[src/rtl/pagerank_pkg.sv]
// Shared types and fixed-point constants for the PageRank iteration engine.
package pagerank_pkg;

    typedef enum logic [2:0] {
        S_IDLE,
        S_INIT,
        S_ISSUE,
        S_WAIT,
        S_SWAP,
        S_DONE
    } sched_state_t;

    // Uniform starting rank 2^width / n (n is a power of two).
    function automatic longint rank_init(input int width, input int n);
        return (64'd1 << width) / n;
    endfunction

    // Default geometry N=16, WIDTH=16.
    localparam logic [15:0] RANK_INIT = 16'(rank_init(16, 16));

    // Damping constants shared with the update datapath (fraction of 2^16).
    localparam logic [15:0] PR_D           = 16'h2666;
    localparam logic [15:0] PR_ONE_MINUS_D = 16'hD99A;
    localparam logic [15:0] PR_D_OVER_N    = 16'h0266;

endpackage

[src/rtl/pagerank_rank_buf.sv]
// Double-buffered rank register file: cur = bank[sel], nxt = bank[~sel].
module pagerank_rank_buf #(
    parameter int N     = 16,
    parameter int WIDTH = 16,
    parameter int IDX_W = $clog2(N)
) (
    input  logic             clk,
    input  logic             reset,
    input  logic             init,
    input  logic [WIDTH-1:0] init_val,
    input  logic             wr_en,
    input  logic [IDX_W-1:0] wr_idx,
    input  logic [WIDTH-1:0] wr_val,
    input  logic             swap,
    input  logic [IDX_W-1:0] rd_idx,
    output logic [WIDTH-1:0] rd_val,
    input  logic [IDX_W-1:0] dl_idx,
    output logic [WIDTH-1:0] dl_val
);

    logic [1:0][N-1:0][WIDTH-1:0] bank;
    logic                         sel;

    // Bank-wide init of cur, single-entry writes into nxt.
    always_ff @(posedge clk) begin
        if (reset) begin
            bank <= '0;
        end else begin
            for (int i = 0; i < N; i++) begin
                if (init)
                    bank[sel][i] <= init_val;
                if (wr_en && wr_idx == IDX_W'(i))
                    bank[~sel][i] <= wr_val;
            end
        end
    end

    // Buffer select flips at each iteration boundary.
    always_ff @(posedge clk) begin
        if (reset)
            sel <= 1'b0;
        else if (swap)
            sel <= ~sel;
    end

    assign rd_val = bank[sel][rd_idx];
    assign dl_val = bank[sel][dl_idx];

endmodule

[src/rtl/pagerank_iter_sched.sv]
// Iteration scheduler: issues one node update at a time, commits results
// into the next-iteration buffer and stops on tolerance or iteration limit.
import pagerank_pkg::*;

module pagerank_iter_sched #(
    parameter int N      = 16,
    parameter int WIDTH  = 16,
    parameter int ITER_W = 8,
    parameter int IDX_W  = $clog2(N)
) (
    input  logic              clk,
    input  logic              reset,
    input  logic              start,
    input  logic [ITER_W-1:0] max_iter,
    input  logic [WIDTH-1:0]  tol,
    output logic              req_valid,
    output logic [IDX_W-1:0]  req_node,
    input  logic              req_ready,
    input  logic              rsp_valid,
    input  logic [WIDTH-1:0]  rsp_val,
    input  logic [IDX_W-1:0]  rd_idx,
    output logic [WIDTH-1:0]  rd_val,
    output logic              busy,
    output logic              done,
    output logic              converged,
    output logic [ITER_W-1:0] iter_count
);

    localparam logic [WIDTH-1:0] INIT_VAL = WIDTH'(rank_init(WIDTH, N));

    sched_state_t      state_q, state_d;
    logic [IDX_W-1:0]  node_q;
    logic [ITER_W-1:0] iter_q;
    logic [ITER_W-1:0] max_iter_q;
    logic [WIDTH-1:0]  tol_q;
    logic [WIDTH:0]    maxd_q;
    logic              conv_q;

    logic              buf_init, buf_wr, buf_swap;
    logic [WIDTH-1:0]  cur_val;
    logic [WIDTH:0]    cur_ext, rsp_ext, delta;
    logic [ITER_W-1:0] eff_max;
    logic              last_node, conv_hit, iter_hit;

    pagerank_rank_buf #(.N(N), .WIDTH(WIDTH), .IDX_W(IDX_W)) u_buf (
        .clk      (clk),
        .reset    (reset),
        .init     (buf_init),
        .init_val (INIT_VAL),
        .wr_en    (buf_wr),
        .wr_idx   (node_q),
        .wr_val   (rsp_val),
        .swap     (buf_swap),
        .rd_idx   (rd_idx),
        .rd_val   (rd_val),
        .dl_idx   (node_q),
        .dl_val   (cur_val)
    );

    // Unsigned |new - old| one bit wider so it never wraps.
    assign cur_ext   = {1'b0, cur_val};
    assign rsp_ext   = {1'b0, rsp_val};
    assign delta     = (rsp_ext >= cur_ext) ? rsp_ext - cur_ext : cur_ext - rsp_ext;

    assign eff_max   = (max_iter_q == '0) ? ITER_W'(1) : max_iter_q;
    assign last_node = (node_q == IDX_W'(N - 1));
    assign conv_hit  = (maxd_q <= {1'b0, tol_q});
    assign iter_hit  = ((iter_q + ITER_W'(1)) == eff_max);

    // State register.
    always_ff @(posedge clk) begin
        if (reset)
            state_q <= S_IDLE;
        else
            state_q <= state_d;
    end

    // Next-state and buffer control strobes.
    always_comb begin
        state_d  = state_q;
        buf_init = 1'b0;
        buf_wr   = 1'b0;
        buf_swap = 1'b0;
        case (state_q)
            S_IDLE:  if (start) state_d = S_INIT;
            S_INIT: begin
                buf_init = 1'b1;
                state_d  = S_ISSUE;
            end
            S_ISSUE: if (req_ready) state_d = S_WAIT;
            S_WAIT: begin
                if (rsp_valid) begin
                    buf_wr  = 1'b1;
                    state_d = last_node ? S_SWAP : S_ISSUE;
                end
            end
            S_SWAP: begin
                buf_swap = 1'b1;
                state_d  = (conv_hit || iter_hit) ? S_DONE : S_ISSUE;
            end
            S_DONE:  state_d = S_IDLE;
            default: state_d = S_IDLE;
        endcase
    end

    // Run parameters, node/iteration counters and max-delta tracking.
    always_ff @(posedge clk) begin
        if (reset) begin
            node_q     <= '0;
            iter_q     <= '0;
            max_iter_q <= '0;
            tol_q      <= '0;
            maxd_q     <= '0;
            conv_q     <= 1'b0;
        end else begin
            case (state_q)
                S_IDLE: begin
                    if (start) begin
                        max_iter_q <= max_iter;
                        tol_q      <= tol;
                    end
                end
                S_INIT: begin
                    node_q <= '0;
                    iter_q <= '0;
                    maxd_q <= '0;
                    conv_q <= 1'b0;
                end
                S_WAIT: begin
                    if (rsp_valid) begin
                        if (delta > maxd_q)
                            maxd_q <= delta;
                        if (!last_node)
                            node_q <= node_q + IDX_W'(1);
                    end
                end
                S_SWAP: begin
                    iter_q <= iter_q + ITER_W'(1);
                    if (conv_hit) begin
                        conv_q <= 1'b1;
                    end else if (!iter_hit) begin
                        maxd_q <= '0;
                        node_q <= '0;
                    end
                end
                default: ;
            endcase
        end
    end

    assign req_valid  = (state_q == S_ISSUE);
    assign req_node   = node_q;
    assign busy       = (state_q == S_INIT) || (state_q == S_ISSUE) ||
                        (state_q == S_WAIT) || (state_q == S_SWAP);
    assign done       = (state_q == S_DONE);
    assign converged  = conv_q;
    assign iter_count = iter_q;

endmodule

[config.mk]
export PLATFORM = asap7
export DESIGN_NAME = pagerank_iter_sched
export DESIGN_NICKNAME = d
export VERILOG_FILES = /design/src/rtl/pagerank_pkg.sv /design/src/rtl/pagerank_rank_buf.sv /design/src/rtl/pagerank_iter_sched.sv
export SDC_FILE = /design/constraint.sdc
export NUM_CORES = 2
export LEC_CHECK = 0
export BUFFER_PORTS_ARGS = -buffer_cell BUFx4_ASAP7_75t_R
export CAP_MARGIN = 5
export CORE_ASPECT_RATIO = 1.2
export CORE_MARGIN = 2
export CORE_UTILIZATION = 62
export CORNER = TC
export DETAILED_ROUTE_END_ITERATION = 6
export PLACE_DENSITY_LB_ADDON = 0.12
export SYNTH_ARGS = -nofsm -noshare
export SYNTH_HDL_FRONTEND = slang
export SYNTH_SLANG_ARGS = --single-unit
[constraint.sdc]
# times in ps, capacitances in fF
create_clock -name clk -period 1420 [get_ports clk]
set_input_delay 71 -clock clk [delete_from_list [all_inputs] [get_ports clk]]
set_output_delay 71 -clock clk [all_outputs]
set_load 3 [all_outputs]
# After elaboration in Yosys (flattened, before gate mapping)
# Index checks and enable logic that the tools add are counted.
dict set report word_totals {
  word_cells 337
  ff_bits 570
}
dict set report op_classes {
  n_bitwise 49
  reduce_logical 32
  magnitude_cmp 9
  eq_ne 29
  muxes 174
  n_addsub 4
}
# op n
set op_table {}
lappend op_table {{$mux 512} 63}
lappend op_table {{$bwmux 512} 16}
lappend op_table {{$demux 256 s1} 32}
lappend op_table {{$and 480x480->480} 16}
lappend op_table {{$not 480->480} 16}
lappend op_table {{$mux 256} 4}
lappend op_table {{$or 32x32->32} 16}
lappend op_table {{$mux 240} 2}
lappend op_table {{$mux 224} 2}
lappend op_table {{$mux 208} 2}
lappend op_table {{$mux 192} 2}
lappend op_table {{$mux 176} 2}
lappend op_table {{$mux 160} 2}
lappend op_table {{$mux 144} 2}
lappend op_table {{$mux 128} 2}
lappend op_table {{$mux 112} 2}
lappend op_table {{$mux 96} 2}
lappend op_table {{$mux 80} 2}
lappend op_table {{$bmux 16 s4} 2}
lappend op_table {{$mux 64} 2}
lappend op_table {{$mux 48} 2}
lappend op_table {{$mux 17} 5}
lappend op_table {{$mux 16} 4}
lappend op_table {{$mux 32} 2}
lappend op_table {{39 further kinds} 95}

# Logic depth before layout (Yosys ltp)
dict set report depth {
  depth_word 100
  depth_mapped 27
}

# Cells and area by module
# Synthesis repeated with hierarchy kept, for this count alone.
dict set report hier_totals {
  hier_cells 4872
  area_unflattened_um2 572.790
}
# module instances area_each_um2 cells_per_inst
set modules_own_cells {}
lappend modules_own_cells {pagerank_rank_buf 1 481.519 4102}
lappend modules_own_cells {pagerank_iter_sched 1 91.271 770}

# Worst setup path before layout
# OpenSTA, ideal clock, no wires.
dict set report synth_path {
  kind {register to register}
  from {reg u_buf.sel}
  to {reg maxd_q[3]}
  synth_period_minus_slack_ps 808.6
  path_stages_with_launch 27
  setup_slack_ps 611.4
  arrival_ps 788.0
  cell_sequence {DFFHQNx1 -> BUFx12f -> INVx3 -> BUFx3 -> BUFx2 -> AO21x1 -> OA222x2 -> NAND2x1 -> AND4x1 -> OR2x2 -> FAx1 -> AO22x1 -> OA211x2 -> OA222x2 -> OA31x2 -> OA21x2 -> OA211x2 -> AO21x1 -> XNOR2x2 -> XNOR2x2 -> OR4x1 -> OA31x2 -> AO22x2 -> BUFx6f -> BUFx12f -> OR3x1 -> OAI21x1}
}
dict set report synth_between {
  elab_chain_len 9
}
# item line_no
set synth_rtl {}
lappend synth_rtl {{start, declared} pagerank_rank_buf.sv:22} ;# logic sel;
lappend synth_rtl {{start signal, assigned} pagerank_rank_buf.sv:43} ;# sel <= ~sel;
lappend synth_rtl {{$mux 256 (not written as such) * (2 in a row)} pagerank_rank_buf.sv:47} ;# assign dl_val = bank[sel][dl_idx];
lappend synth_rtl {{$bmux 16 s4 *} pagerank_rank_buf.sv:47}
lappend synth_rtl {{$mux 16 (not written as such) *} pagerank_rank_buf.sv:47}
lappend synth_rtl {{$sub 16x16->17 / $ge 16x16->1 (equally long branches)} pagerank_iter_sched.sv:63} ;# assign delta = (rsp_ext >= cur_ext) ? rsp_ext - cur_ext : cur_ext - rsp_ext;
lappend synth_rtl {{$mux 17 *} pagerank_iter_sched.sv:63}
lappend synth_rtl {{$gt 17x17->1 / $mux 17 (equally long branches)} pagerank_iter_sched.sv:131} ;# if (delta > maxd_q)
lappend synth_rtl {{$ne 2x2->1 (no source line) / $mux 17 (equally long branches)} -}
lappend synth_rtl {{$reduce_and 5->1 (no source line) / $pmux 17 s3 (equally long branches)} -}
lappend synth_rtl {{end signal, assigned} pagerank_iter_sched.sv:132} ;# maxd_q <= delta;
lappend synth_rtl {{end, declared} pagerank_iter_sched.sv:36} ;# logic [WIDTH:0] maxd_q;
# Every way passes the cells marked *; elsewhere a longest branch is shown, timed or not. The select of a mux whose other input is x is not followed.
# A chain may end at the register's enable or synchronous reset.

# Worst setup path after layout
dict set report layout_path {
  from {reg u_buf.sel}
  to {reg maxd_q[4]}
}
# The elaborated chain is that of the path after synthesis.

==> metrics.csv <==
stage;metric;value;unit
clock_network;cts.sinks;569;
timing;number_of_failing_hold_endpoints_at_the_final_stage;0;
synthesis;synth_top_flop_cell;DFFHQNx1;
global_routing;first_pass_grt_wire_length;23.30;mm
drt;top_signal_layer_used;M6;
synthesis;yosysTopAreaCell;DFFHQNx1;
drt;wl_per_cell;3.700;µm
cells_and_area;area.growth.synth_to_final;0.7329;%
worst_hold_path;hold_path_class;in2reg;
setup_path;crit_path_kind;reg2reg;
global_routing;number_of_global_route_vias_before_repair;36440;
setup_path;critical_path.slowest_cell;DFFHQNx3;
worst_hold_path;start_point_of_the_worst_min_delay_path;max_iter[4];
floorplan;design.portCount;81;
timing;final_critical_path_setup_slack;252.6;ps
power_and_ir_drop;worst_ir_drop_on_vdd;1564;µV
synthesis;synthesis.nets;4503;
setup_path;worstRegToRegCells;19;
timing;maxSlewViolCount;0;
timing;fin_hold_ws;12.83;ps
cells_and_area;finalInstanceArea;535.0;µm²
floorplan;row_count;118;
clock_network;worst_skew_pair.late_latency;117;ps
place;post-place-ws;324.4;ps
setup_path;cp.depth;19;
setup_path;worstSetupStartpointType;flop;
setup_path;r2r_setup_slk;253;ps
power_and_ir_drop;reported_leakage_power;542.8;nW
floorplan;initial_core_util;0.6262;
drt;dr_wl_m4;2.611;mm
drt;drt_first_pass_iters;4;
timing;final.setup.tns;0;ps
setup_path;worst_path_dominant_cell_family;compound AO/OA/AOI/OAI gates;
timing;rsz0062_at_grt;no;
clock_network;h-tree-depth;1;
cells_and_area;finalNetCount;4260;
global_routing;global_route.usage.total;0.1719;
clock_network;worst_setup_hold_path_clk_slew;18;ps
global_routing;overflow;0;
cells_and_area;nFillCells;4758;
place;detailed_place.area;518.4;µm²
cells_and_area;drive_gt1_frac;0.3296;
synthesis;synth_seq_cells;569;
setup_path;source_of_the_critical_timing_path;u_buf.sel;
drt;first_iter_violations;1396;
synthesis;post_synth_main_area_contributors;DFFHQNx1 (31%), OA211x2 (14%), NAND2x1 (9.9%), AO21x1 (8.2%), BUFx2 (5.1%);
place;dp_hpwl;10.83;mm
place;place_congestion;0.6385;
power_and_ir_drop;comb_power_share;0.163;
floorplan;die_x;30.72;µm
timing;fmax;0.8566;GHz
run_status;outcome;complete, no violations;
timing;timing.final.crit_share;0.8221;
synthesis;yosysMostFrequentCell;OA211x2;
setup_path;cpPeakStageDelay;125;ps
setup_path;r2r_start;u_buf.sel;
cells_and_area;final_core_utilization;0.6308;
drt;route.vias.total;43540;
synthesis;synth.lib_cells_used.distinct;49;
drt;drc_errors;0;
clock_network;cts_setup_buffers;0;
clock_network;cts_tree;done;
setup_path;required_time_at_the_endpoint_of_the_critical_path;1508;ps
drt;detail_route.vias_per_cell;9.613;
timing;final-setup-viol-count;0;
cells_and_area;layout.cells.non_filler;4529;
setup_path;rr_endpoint;maxd_q[4];
global_routing;grt_start_max_net_pins;162;
clock_network;cts_root_buf;BUFx8;
drt;wl_m2;4.975;mm
setup_path;worstSetupEndpointType;flop;
synthesis;syn_area_per_cell;0.1193;µm²
drt;finalWirelength;16.76;mm
power_and_ir_drop;power_per_cell_area;1946;nW/µm²
synthesis;ys_seq_area_frac;0.3124;
timing;max-slew-margin-rel;0.04574;
synthesis;synth_top_cells_by_count;OA211x2 (626), NAND2x1 (604), DFFHQNx1 (569);
drt;m3RoutedLength;8.284;mm
power_and_ir_drop;swShare;0.2775;
setup_path;worst-path-buf-inv;2;
power_and_ir_drop;design_power_total;1.041;mW
setup_path;crit_end;maxd_q[4];
clock_network;max-clock-path-buffers;3;
drt;antenna_left;0;
clock_network;cts_made_buffers;31;
job;cap_violations;0;
power_and_ir_drop;power_frac_clock;0.364;
floorplan;die-height;36.06;µm
synthesis;syn-instance-count;4452;
cells_and_area;insertedDiodeCount;0;
timing;min_period;1167;ps
timing;fin_skew;18.56;ps
floorplan;full_die_area;1108;µm²
timing;worstMarginPinSlew;305.4;ps
synthesis;synth.top_cell.area_share;0.3124;
setup_path;critical_path_cell_list;INVx5 -> BUFx3 -> NAND2x1 -> AO32x1 -> OA21x2 -> OR3x1 -> XNOR2x1 -> OR5x1 -> OR5x1 -> AOI21x1 -> AO21x2 -> AOI211x1 -> OA21x2 -> OR5x1 -> OR3x1 -> OA31x2 -> AO22x2 -> OR3x1 -> OAI21x1;
floorplan;core_region_area;848.2;µm²
place;place.port_buffers;80;
place;place.detailed.instances;4445;
power_and_ir_drop;p_sw;0.2889;mW
synthesis;post_synth_instance_area;531.1;µm²
synthesis;synth-async-reset-ratio;0;
power_and_ir_drop;seqPwrFrac;0.473;
setup_path;timing.critical_path.arrival;1255;ps
power_and_ir_drop;internal_power;0.7518;mW
synthesis;synthesis.yosys.warnings;1;
setup_path;path_max_fanout;92;
-- worst min-delay path: stages --
cell and delay, ps:
BUFx2 15, BUFx4 24, OA211x2 31
-- what timing repair did --
| action | CTS | global route |
|---|---|---|
| hold endpoints to repair | 28 | 0 |
| hold buffers | 26 | 0 |
| resized for setup | 0 | 0 |
-- power groups by stage --
stage / Clock [mW] / Combinational (mW) / Sequential (mW)
floorplan: 0 / 0.140 / 0.508
global placement: 0 / 0.164 / 0.511
detailed placement: 0 / 0.165 / 0.511
CTS: 0.375 / 0.166 / 0.494
global route: 0.389 / 0.173 / 0.492
finish: 0.379 / 0.170 / 0.492
-- worst min-delay path by stage --
| stage | endpoint | slack, ps | cells past startpoint |
|---|---|---|---|
| 6_report | max_iter_q[4] | 13 | 3 |
| 2_1_floorplan | u_buf.bank[105] | 60 | 2 |
| 3_5_place_dp | u_buf.bank[255] | 61 | 2 |
| 3_3_place_gp | u_buf.bank[176] | 61 | 2 |
| 5_1_grt | max_iter_q[4] | 6 | 3 |
| 4_1_cts | u_buf.bank[323] | 6 | 3 |
-- layout make-up --
| type | instances | area [µm²] | area share |
|---|---|---|---|
| Multi-Input combinational cell | 3090 | 315.0 | 0.5888 |
| Clock inverter | 8 | 1.268 | 0.002371 |
| Tap cell | 296 | 8.631 | 0.01613 |
| Sequential cell | 569 | 166.0 | 0.3102 |
| Inverter | 363 | 15.97 | 0.02984 |
| Timing Repair Buffer | 154 | 15.15 | 0.02831 |
| Clock buffer | 49 | 13.06 | 0.02442 |
-- cell usage in the layout, fill, tap and decap left out, types with 15 or more instances in the layout --
cell and instances:
AND4x1 17, BUFx16f 28, OA211x2 626, AO32x1 38
AOI21x1 39, OAI22x1 17, MAJx2 24, OAI21x1 123
INVx1 360, BUFx2 30, BUFx4 79, NOR2x1 84
AO221x1 15, XNOR2x2 51, OR4x1 23, OR3x1 249
AO21x1 496, DFFHQNx1 568, OR2x2 63, AND3x1 136
BUFx3 41, XOR2x2 15, AND2x2 193, NAND2x1 604
AOI211x1 22, OA21x2 162
-- cells by family (layout without fill, tap and decap cells) --
logic type,after synthesis,after routing,share of synthesized area
AOI/OAI and AO/OA,1596,1596,0.3306
DFF,569,569,0.3124
adders and majority gates,26,26,0.006698
xor gates and xnor gates,68,68,0.02059
and+or+nand+nor,1400,1400,0.2352
buffers and inverters,793,574,0.09454
-- layer usage --
| layer | vias to the layer above | global-route usage |
|---|---|---|
| M4 | 463 | 0.04221 |
| M3 | 4187 | 0.3634 |
| M5 | 14 | 0.05625 |
| M7 | - | 0 |
| M6 | 0 | 0 |
| M1 | 15090 | - |
| M2 | 23780 | 0.3727 |
-- sequential cells by signal (all words and copies together) (netlist names) --
signal      flops
u_buf.sel       1
req_node        4
u_buf.bank    512
maxd_q         16
state_q         3
max_iter_q      8
iter_count      8
converged       1
tol_q          16
No activity file was read; power rests on OpenSTA's default activity.
